--- src/rtl/negate_pkg.sv ---
// Shared definitions for the negate_pipe datapath: mode encoding, internal
// arithmetic width and the signed output range used for overflow/saturation.
package negate_pkg;

    typedef enum logic [1:0] {
        MODE_PASS = 2'b00,
        MODE_NEG  = 2'b01,
        MODE_ABS  = 2'b10,
        MODE_NABS = 2'b11
    } mode_e;

    // Two guard bits keep -x and |x| exact for every representable input.
    function automatic int calc_w(input int bw_in, input int bw_out);
        return ((bw_in > bw_out) ? bw_in : bw_out) + 2;
    endfunction

    function automatic longint sat_max(input int bw_out);
        return (longint'(1) << (bw_out - 1)) - 1;
    endfunction

    function automatic longint sat_min(input int bw_out);
        return -(longint'(1) << (bw_out - 1));
    endfunction

endpackage

--- src/rtl/negate_lane.sv ---
// One channel of sign manipulation: extend, apply mode, flag values that do
// not fit the signed output range, then wrap or clip to the output width.
module negate_lane
    import negate_pkg::*;
#(
    parameter int BW_IN     = 8,
    parameter int BW_OUT    = 8,
    parameter int IN_SIGNED = 1,
    parameter int SATURATE  = 0
) (
    input  logic [BW_IN-1:0]  x,
    input  logic [1:0]        mode,
    output logic [BW_OUT-1:0] y,
    output logic              ovf
);

    localparam int W = calc_w(BW_IN, BW_OUT);
    localparam logic signed [W-1:0] MAX_W = W'(sat_max(BW_OUT));
    localparam logic signed [W-1:0] MIN_W = W'(sat_min(BW_OUT));

    logic                ext_bit;
    logic signed [W-1:0] x_ext;
    logic signed [W-1:0] x_neg;
    logic signed [W-1:0] result;

    assign ext_bit = (IN_SIGNED != 0) ? x[BW_IN-1] : 1'b0;
    assign x_ext   = {{(W - BW_IN){ext_bit}}, x};
    assign x_neg   = -x_ext;

    always_comb begin
        result = x_ext;
        case (mode_e'(mode))
            MODE_PASS: result = x_ext;
            MODE_NEG:  result = x_neg;
            MODE_ABS:  result = x_ext[W-1] ? x_neg : x_ext;
            MODE_NABS: result = x_ext[W-1] ? x_ext : x_neg;
            default:   result = x_ext;
        endcase
    end

    assign ovf = (result > MAX_W) || (result < MIN_W);

    // Wrapping keeps the low bits, matching the legacy negate block bit for bit.
    always_comb begin
        y = result[BW_OUT-1:0];
        if ((SATURATE != 0) && ovf) begin
            y = result[W-1] ? MIN_W[BW_OUT-1:0] : MAX_W[BW_OUT-1:0];
        end
    end

endmodule

--- src/rtl/negate_pipe.sv ---
// Multi-channel sign-manipulation unit: combinational lanes feed a chain of
// bubble-collapsing valid/ready register stages with sticky overflow status.
module negate_pipe
    import negate_pkg::*;
#(
    parameter int CH        = 4,
    parameter int BW_IN     = 8,
    parameter int BW_OUT    = 8,
    parameter int IN_SIGNED = 1,
    parameter int SATURATE  = 0,
    parameter int STAGES    = 2
) (
    input  logic                 clk,
    input  logic                 rst_n,
    input  logic                 in_valid,
    output logic                 in_ready,
    input  logic [CH*BW_IN-1:0]  in_data,
    input  logic [1:0]           in_mode,
    output logic                 out_valid,
    input  logic                 out_ready,
    output logic [CH*BW_OUT-1:0] out_data,
    output logic [CH-1:0]        out_ovf,
    output logic [CH-1:0]        ovf_sticky,
    input  logic                 clr_ovf
);

    logic [CH*BW_OUT-1:0] lane_data;
    logic [CH-1:0]        lane_ovf;

    for (genvar k = 0; k < CH; k++) begin : g_lane
        negate_lane #(
            .BW_IN    (BW_IN),
            .BW_OUT   (BW_OUT),
            .IN_SIGNED(IN_SIGNED),
            .SATURATE (SATURATE)
        ) u_lane (
            .x   (in_data[k*BW_IN +: BW_IN]),
            .mode(in_mode),
            .y   (lane_data[k*BW_OUT +: BW_OUT]),
            .ovf (lane_ovf[k])
        );
    end

    logic [STAGES-1:0]    stg_valid;
    logic [STAGES-1:0]    stg_ready;
    logic [CH*BW_OUT-1:0] stg_data [STAGES];
    logic [CH-1:0]        stg_ovf  [STAGES];

    // A stage can load unless it and every stage after it are full and the
    // sink is stalled; written flat so the ready chain has no self-loop.
    for (genvar i = 0; i < STAGES; i++) begin : g_stage
        logic                 up_valid;
        logic [CH*BW_OUT-1:0] up_data;
        logic [CH-1:0]        up_ovf;
        logic                 valid_q;
        logic [CH*BW_OUT-1:0] data_q;
        logic [CH-1:0]        ovf_q;

        if (i == 0) begin : g_head
            assign up_valid = in_valid;
            assign up_data  = lane_data;
            assign up_ovf   = lane_ovf;
        end else begin : g_body
            assign up_valid = stg_valid[i-1];
            assign up_data  = stg_data[i-1];
            assign up_ovf   = stg_ovf[i-1];
        end

        assign stg_ready[i] = out_ready | ~(&stg_valid[STAGES-1:i]);

        always_ff @(posedge clk or negedge rst_n) begin
            if (!rst_n) begin
                valid_q <= 1'b0;
                data_q  <= '0;
                ovf_q   <= '0;
            end else if (stg_ready[i]) begin
                valid_q <= up_valid;
                if (up_valid) begin
                    data_q <= up_data;
                    ovf_q  <= up_ovf;
                end
            end
        end

        assign stg_valid[i] = valid_q;
        assign stg_data[i]  = data_q;
        assign stg_ovf[i]   = ovf_q;
    end

    assign in_ready  = stg_ready[0];
    assign out_valid = stg_valid[STAGES-1];
    assign out_data  = stg_data[STAGES-1];
    assign out_ovf   = stg_ovf[STAGES-1];

    // A clear and a new overflow in the same cycle leave the bit set.
    always_ff @(posedge clk or negedge rst_n) begin
        if (!rst_n) begin
            ovf_sticky <= '0;
        end else begin
            ovf_sticky <= (clr_ovf ? '0 : ovf_sticky)
                        | ((out_valid && out_ready) ? out_ovf : '0);
        end
    end

endmodule

--- config.mk ---
export PLATFORM = ihp-sg13g2
export DESIGN_NAME = negate_pipe
export DESIGN_NICKNAME = d
export VERILOG_FILES = /design/src/rtl/negate_pkg.sv /design/src/rtl/negate_lane.sv /design/src/rtl/negate_pipe.sv
export SDC_FILE = /design/constraint.sdc
export NUM_CORES = 1
export LEC_CHECK = 0
export BUFFER_PORTS_ARGS = -buffer_cell sg13g2_buf_4
export CORE_ASPECT_RATIO = 1.5
export CORE_MARGIN = 20
export CORE_UTILIZATION = 50
export DETAILED_ROUTE_END_ITERATION = 6
export GPL_ROUTABILITY_DRIVEN = 0
export HOLD_SLACK_MARGIN = 0.1
export MAX_ROUTING_LAYER = Metal4
export PLACE_DENSITY = 0.78
export SLEW_MARGIN = 40
export SYNTH_ARGS = -nofsm -noshare
export SYNTH_HDL_FRONTEND = slang
export SYNTH_SLANG_ARGS = --single-unit
--- constraint.sdc ---
create_clock -name clk -period 0.9 [get_ports clk]
set_input_delay 0.09 -clock clk [delete_from_list [all_inputs] [get_ports clk]]
set_output_delay 0.09 -clock clk [all_outputs]
set_load 0.01 [all_outputs]
==> results of run 1 <==
[worst max-delay path, stage by stage (launching register included)]
cell      delay, ns
dfrbpq_1       0.19
nand3b_1       0.11
buf_2          0.11
buf_2          0.08
buf_1          0.07
and4_1         0.09
a21oi_1        0.07
nand4_1        0.13
[cell type report]
class	count	area, µm²
sequential	78	3820
timing repair buffer	204	3090
multi-input combinational	251	2920
fill	464	2740
clock buffer	30	844
inverter	12	67.1
clock inverter	2	10.9
[timing repair]
action                                  CTS  global route
setup buffers                             7             5
gates resized for setup                  19            27
pin swaps                                24            30
cloned                                    0             0
endpoints found under the setup margin   68            72
hold buffers                             34             2
hold endpoints to repair                 42             3
[sequential cells by signal, summed over array words and instances (netlist names)]
| register | cells |
|---|---|
| out_data | 32 |
| g_stage.ovf_q | 4 |
| out_ovf | 4 |
| ovf_sticky | 4 |
| g_stage.data_q | 32 |
| out_valid | 1 |
| g_stage.valid_q | 1 |
[per-layer routing]
layer / track usage / wire (µm) / up-vias
Metal5: - / 0 / -
Metal1: - / - / 1815
Metal2: 0.249 / 8990 / 1710
Metal3: 0.113 / 6150 / 125
Metal4: 0.00301 / 735 / 0
[worst max path at each step]
stage	to	slack [ns]	start
global placement	out_data[4]	-0.04	out_valid
finish	g_stage[0].data_q[15]	-0.10	g_stage[0].valid_q
detailed placement	out_data[4]	-0.07	out_valid
global route	g_stage[0].data_q[23]	-0.15	g_stage[0].valid_q
floorplan	out_ovf[3]	-0.006	out_valid
CTS	g_stage[0].data_q[23]	-0.08	out_valid
[report_power, final]
part	internal [W]	switching, W
sequential	0.00549	0.000230
combinational	0.00119	0.000712
clock	0.00282	0.00118
total	0.00951	0.00212
[Yosys cell counts]
| cell type | number | area share |
|---|---|---|
| xnor2_1 | 4 | 0.0082 |
| and2_1 | 2 | 0.0026 |
| buf_1 | 7 | 0.0072 |
| and4_1 | 3 | 0.0062 |
| nand4_1 | 10 | 0.015 |
| a21oi_1 | 5 | 0.0064 |
| buf_4 | 2 | 0.0041 |
| nand2_1 | 35 | 0.036 |
| nand3b_1 | 1 | 0.0018 |
| a22oi_1 | 1 | 0.0015 |
| buf_8 | 4 | 0.013 |
| nor2_1 | 8 | 0.0082 |
| xor2_1 | 1 | 0.0021 |
| a21o_1 | 1 | 0.0018 |
| nand2b_1 | 3 | 0.0039 |
| nor4_2 | 4 | 0.012 |
| inv_2 | 1 | 0.0010 |
| mux2_1 | 36 | 0.092 |
| and3_1 | 25 | 0.045 |
| nor3_1 | 9 | 0.012 |
| dfrbpq_1 | 78 | 0.54 |
| nor2b_1 | 4 | 0.0051 |
| inv_1 | 11 | 0.0085 |
| nand3_1 | 31 | 0.040 |
| nand2_2 | 1 | 0.0015 |
| buf_2 | 11 | 0.014 |
| o21ai_1 | 37 | 0.048 |
| or4_1 | 30 | 0.062 |
[per-stage QoR]
| step | setup slack, ns | hold WS, ns |
|---|---|---|
| final | -0.100 | 0.0988 |
| after CTS | -0.0774 | -0.00783 |
| after global placement | -0.0424 | 0.261 |
| after global routing | -0.155 | 0.105 |
| after detailed placement | -0.0703 | 0.268 |
| after floorplan | -0.00601 | 0.171 |
[cell families after synthesis]
logic type	share of synthesized area
simple gates	0.251
flops	0.541
mux	0.0925
compound gates	0.0573
buf+inv	0.0483
xor+xnor	0.0103
==> flow_summary.yaml, run 1 <==
job:
  cap_violations: 0
yosys:
  yosys.cell_types.count: 28
  avgSynthCellArea_um2: 19.4
  ys_seq_area_frac: 0.541
  ys_ff_latch: 78
  synth_area_mm2: 0.00707
  ys_warn_count: 1
  synth.net_count: 404
  synthCells: 365
grt:
  antenna_found_initial: 0
  grt_max_degree: 17
  gr-total-overflow: 0
  grtUsageTotal: 0.121
  grt_first_pass_wirelength_um: 24900
  grt_pass1_vias: 3698
worst_setup_path:
  cp.arrival_ns: 1.15
  ff2ff_setup_slack_ns: -0.10
  cp-end-kind: "flop"
  worstPathMaxFanout: 2
  worst_r2r_path_depth: 7
  reg2reg_to: "g_stage[0].data_q[15]"
  critical_path.startpoint_type: "flop"
  crit_type: "reg -> reg"
  cp.required_ns: 1.05
  r2r_start: "g_stage[0].valid_q"
die:
  dieArea_mm2: 0.0254
  tap_cells: 0
  num_rows: 37
  start_util: 0.524
  die_h_um: 186
  io_pins: 81
  fp.dieW_um: 137
  core-area_mm2: 0.0135
placement:
  hpwl_um: 10800
  place_area_mm2: 0.00883
  dp.cells: 498
  port_buffers: 80
worst_hold_path:
  holdPathStages: 3
  holdPathEnd: "g_stage[0].data_q[23]"
  hp-class: "in -> reg"
  holdCritStartpoint: "in_data[23]"
route:
  drc: 0
  vias: 3650
  via_per_inst: 6.33
  wire_per_inst_um: 27.5
  postRouteAntennaNets: 0
  first_iter_violations: 282
  wirelength_um: 15900
  drt_first_pass_iters: 4
layout:
  layoutNonFillerInstCount: 577
  drive_above_1_share: 0.279
  layout_common_cells: "buf_4, dfrbpq_1, buf_1"
  layout_commonest_cell: "buf_4"
  postLayoutCoreUtil: 0.797
  area_growth_pct: 52.2
  n_antenna_cell: 0
  postLayoutCellArea_mm2: 0.0108
  nets: 603
sta:
  setup_slack_ns: -0.100
  setup_tns_ns: -2.86
  fin_crit_sh: 1.11
  drv_fanout: 1
  finalClockSkew_ns: 0.00379
  fmax_mhz: 1000
  finalMaxSlewViolations: 0
  finalHoldViolCount: 0
  period_minus_slack_ns: 1.00
  rsz0062_at_grt: "yes"
  slew_headroom: 0.908
  tightest_slew_ns: 0.231
  report.final.setup_viol: 69
status:
  violations: "max-fanout violations, negative setup slack"
  status: "finished with violations"
cts:
  clock_path_buffers: 2
  numCtsBuffers: 17
  clk_pin_slew_worst_paths_ns: 0.03
  clkSinkCount: 78
  cts_tree: "done"
  clk_latency_ns: 0.29
  root_buffer: "buf_8"
  htreeDepth: 4
power:
  power.leakage_nw: 297
  peakVddDrop_mv: 8.48
  p_total_w: 0.0116
  power.density_mw_per_mm2: 1080
No activity file was read; power rests on OpenSTA's default activity.
==> run 2, diff against run 1 <==
Settings changed: PLACE_DENSITY 0.78 to 0.85.
==> flow_summary.yaml, run 2 (same netlist as run 1, synthesis figures left out) <==
layout:
  nets: 609
  drive_above_1_share: 0.295
  n_antenna_cell: 0
  layout_common_cells: "buf_4, dfrbpq_1, buf_1"
  postLayoutCoreUtil: 0.809
  layout_commonest_cell: "buf_4"
  area_growth_pct: 54.6
die:
  io_pins: 81
  die_h_um: 186
  num_rows: 37
  dieArea_mm2: 0.0254
  tap_cells: 0
  core-area_mm2: 0.0135
  start_util: 0.524
  fp.dieW_um: 137
worst_setup_path:
  cp.required_ns: 1.06
  worst_r2r_path_depth: 8
  ff2ff_setup_slack_ns: -0.28
  cp.arrival_ns: 1.34
  cp-end-kind: "flop"
  critical_path.startpoint_type: "flop"
  crit_type: "reg -> reg"
  r2r_start: "g_stage[0].valid_q"
  worstPathMaxFanout: 7
  reg2reg_to: "g_stage[0].data_q[23]"
sta:
  period_minus_slack_ns: 1.18
  fin_crit_sh: 1.31
  drv_fanout: 1
  finalClockSkew_ns: 0.00518
  finalMaxSlewViolations: 0
  rsz0062_at_grt: "yes"
  finalHoldViolCount: 0
  tightest_slew_ns: 0.251
  setup_slack_ns: -0.281
  setup_tns_ns: -7.59
  slew_headroom: 0.900
  hold-worst-slack_ns: 0.124
  report.final.setup_viol: 69
  fmax_mhz: 847
route:
  postRouteAntennaNets: 0
  wire_per_inst_um: 38.8
  wirelength_um: 22600
  drt_first_pass_iters: 5
  via_per_inst: 7.45
  drc: 0
  vias: 4346
  first_iter_violations: 563
worst_hold_path:
  holdPathEnd: "g_stage[0].valid_q"
  holdPathStages: 3
  holdCritStartpoint: "in_valid"
  hp-class: "in -> reg"
cts:
  htreeDepth: 4
  numCtsBuffers: 17
  root_buffer: "buf_8"
  clk_latency_ns: 0.30
  cts_tree: "done"
  clk_pin_slew_worst_paths_ns: 0.03
  clkSinkCount: 78
  clock_path_buffers: 2
status:
  status: "finished with violations"
  violations: "max-fanout violations, negative setup slack"
grt:
  grt_max_degree: 17
  grtUsageTotal: 0.151
  antenna_found_initial: 0
  grt_pass1_vias: 3912
  gr-total-overflow: 0
  grt_first_pass_wirelength_um: 29600
power:
  p_clk_frac: 0.342
  p_switching_w: 0.00242
  p_sw_frac: 0.203
  peakVddDrop_mv: 23.6
  power.density_mw_per_mm2: 1100
  p_comb_frac: 0.175
  p_int_w: 0.00954
  power.leakage_nw: 298
  seqPwrFrac: 0.483
placement:
  dp_slack_ns: -0.167
  hpwl_um: 11100
  port_buffers: 80
job:
  cap_violations: 0
==> run 2: power groups by stage <==
stage	registers, W	clock network (W)	logic (W)
after floorplan	0.00577	0	0.000634
after global placement	0.00575	0	0.00153
after detailed placement	0.00577	0	0.00157
after CTS	0.00574	0.00402	0.00185
after global routing	0.00582	0.00427	0.00221
final	0.00578	0.00409	0.00209
==> run 2: cell type report <==
class	instances	area (µm²)
Clock buffer	30	844
Sequential cell	78	3820
Clock inverter	2	10.9
Timing Repair Buffer	210	3210
Inverter	12	67.1
Fill cell	413	2570
Multi-Input combinational cell	251	2970
==> run 2: layer usage <==
metal	track usage	wire, µm	part of all wire
Metal5	-	0	0
Metal4	0.00827	2950	0.13
Metal2	0.317	11700	0.52
Metal3	0.133	8020	0.35
==> run 2: repair_timing <==
item                                    in CTS  in global routing
endpoints found under the setup margin      65                 69
gates resized for setup                     50                 42
hold endpoints to repair                    39                  0
hold buffers                                33                  0
setup buffers                               10                 14
pin swaps                                   32                 28
==> run 2: per-stage QoR <==
step / instance area [µm²] / std cells / total power, W
global placement: 8660 / 497 / 0.00728
finish: 10900 / 583 / 0.0120
detailed placement: 8660 / 497 / 0.00734
floorplan: 7110 / 365 / 0.00640
CTS: 10600 / 572 / 0.0116
global route: 10900 / 583 / 0.0123
==> run 2: worst max path at each step <==
stage / startpoint / to / slack (ns) / depth (start not counted)
after floorplan: out_valid / out_ovf[3] / -0.006 / 5
after global placement: g_stage[0].valid_q / g_stage[0].data_q[12] / -0.07 / 6
after detailed placement: g_stage[0].valid_q / g_stage[0].data_q[19] / -0.17 / 6
after CTS: out_valid / in_ready / -0.09 / 4
after global routing: out_valid / g_stage[0].data_q[15] / -0.29 / 7
final: g_stage[0].valid_q / g_stage[0].data_q[23] / -0.28 / 8
==> run 2: critical path, cell delays in order (launching register included) <==
cell      delay, ns
dfrbpq_1       0.19
nand3b_1       0.15
buf_2          0.13
buf_2          0.09
and2_2         0.11
buf_8          0.09
buf_1          0.10
nand3_1        0.07
nand4_1        0.11
==> run 3, diff against run 2 <==
Settings changed: BUFFER_PORTS_ARGS -buffer_cell sg13g2_buf_4 to -buffer_cell sg13g2_buf_2, HOLD_SLACK_MARGIN 0.1 to 0.08.
==> flow_summary.yaml, run 3 (same netlist as run 1, synthesis figures left out) <==
status:
  status: "finished with violations"
  violations: "max-fanout violations, negative setup slack"
layout:
  area_growth_pct: 47.8
  postLayoutCellArea_mm2: 0.0104
  layoutNonFillerInstCount: 576
  nets: 602
  drive_above_1_share: 0.295
  regArea_mm2: 0.00382
  layout_commonest_cell: "buf_2"
  multi_input_area_mm2: 0.00295
  fill_cells: 444
  layout_common_cells: "buf_2, dfrbpq_1, buf_1"
  n_antenna_cell: 0
worst_setup_path:
  worst_r2r_path_depth: 7
  cp-end-kind: "flop"
  cp.required_ns: 1.05
  worstPathMaxFanout: 5
  cp.arrival_ns: 1.26
  reg2reg_to: "g_stage[0].data_q[23]"
  ff2ff_setup_slack_ns: -0.21
  critical_path.startpoint_type: "flop"
  crit_type: "reg -> reg"
  r2r_start: "g_stage[0].valid_q"
route:
  wirelength_um: 20500
  drt_first_pass_iters: 5
  drc: 0
  first_iter_violations: 440
  via_per_inst: 7.06
  vias: 4065
  wire_per_inst_um: 35.5
  postRouteAntennaNets: 0
power:
  seqPwrFrac: 0.492
  p_switching_w: 0.00234
  power.leakage_nw: 316
  p_clk_frac: 0.349
  p_comb_frac: 0.159
  p_int_w: 0.00935
  peakVddDrop_mv: 12.2
  p_sw_frac: 0.200
  power.density_mw_per_mm2: 1120
worst_hold_path:
  holdPathEnd: "g_stage[0].data_q[26]"
  holdPathStages: 3
  hp-class: "in -> reg"
  holdCritStartpoint: "in_data[26]"
sta:
  setup_slack_ns: -0.206
  finalMaxSlewViolations: 0
  fmax_mhz: 904
  tightest_slew_ns: 0.261
  report.final.setup_viol: 53
  finalHoldViolCount: 0
  period_minus_slack_ns: 1.11
  hold-worst-slack_ns: 0.0927
  slew_headroom: 0.896
  rsz0062_at_grt: "yes"
  finalClockSkew_ns: 0.00562
  drv_fanout: 1
  fin_crit_sh: 1.23
grt:
  grtUsageTotal: 0.140
  grt_pass1_vias: 3849
  antenna_found_initial: 0
  grt_max_degree: 17
  grt_first_pass_wirelength_um: 28100
  gr-total-overflow: 0
cts:
  clk_latency_ns: 0.30
  htreeDepth: 4
  clkSinkCount: 78
  clock_path_buffers: 2
  clk_pin_slew_worst_paths_ns: 0.03
  cts_tree: "done"
  root_buffer: "buf_8"
  numCtsBuffers: 17
placement:
  dp.cells: 503
  hpwl_um: 11500
  dp_slack_ns: -0.0722
  port_buffers: 80
  place_area_mm2: 0.00854
die:
  tap_cells: 0
  io_pins: 81
  dieArea_mm2: 0.0254
  start_util: 0.524
  core-area_mm2: 0.0135
  fp.dieW_um: 137
  die_h_um: 186
  num_rows: 37
job:
  cap_violations: 0
run 3: repair_timing:
action,CTS,global route
pin swaps,20,23
setup endpoints to repair,61,67
gates cloned,0,0
gates resized for setup,27,28
hold buffers,24,0
hold endpoints to repair,27,0
setup buffers,12,7
run 3: area by class of cell:
| type | count | share of cell area |
|---|---|---|
| inverters | 12 | 0.00643 |
| repair buffers | 203 | 0.263 |
| multi-input cells | 251 | 0.283 |
| flip-flops and latches | 78 | 0.366 |
| clock inverters | 2 | 0.00104 |
| clock buffers | 30 | 0.0808 |
run 3: worst max path at each step:
| stage | to | slack, ns | start |
|---|---|---|---|
| floorplan | out_ovf[3] | -0.006 | out_valid |
| global placement | g_stage[0].data_q[4] | -0.04 | out_ready |
| detailed placement | g_stage[0].data_q[11] | -0.07 | g_stage[0].valid_q |
| CTS | g_stage[0].data_q[22] | -0.11 | out_valid |
| global route | g_stage[0].data_q[23] | -0.24 | g_stage[0].valid_q |
| finish | g_stage[0].data_q[23] | -0.21 | g_stage[0].valid_q |
run 3: critical path, stage by stage, from the launching register on:
cell and delay, ns:
dfrbpq_1 0.19, nand3b_1 0.14, buf_4 0.12, buf_8 0.08, buf_16 0.08, and4_1 0.11
a21oi_2 0.09, nand4_1 0.15
run 3: power by group through the flow:
stage | combinational (W) | clock [W] | sequential [W]
floorplan | 0.000634 | 0 | 0.00577
global placement | 0.00143 | 0 | 0.00574
detailed placement | 0.00148 | 0 | 0.00576
CTS | 0.00165 | 0.00401 | 0.00573
global route | 0.00196 | 0.00422 | 0.00580
finish | 0.00185 | 0.00408 | 0.00575
run 3: per-stage QoR:
stage               power (W)  setup TNS (ns)  utilization
floorplan             0.00640          -0.185            -
global placement      0.00716          -0.657        0.633
detailed placement    0.00724           -1.73        0.633
CTS                    0.0114           -2.58        0.749
global route           0.0120           -7.59        0.774
finish                 0.0117           -5.24        0.774
run 3: routing by layer:
layer / vias to the layer above / GRT usage / wire, µm
Metal2: 1950 / 0.298 / 11100
Metal1: 1809 / - / -
Metal3: 306 / 0.120 / 7250
Metal4: 0 / 0.0107 / 2140
Metal5: - / - / 0
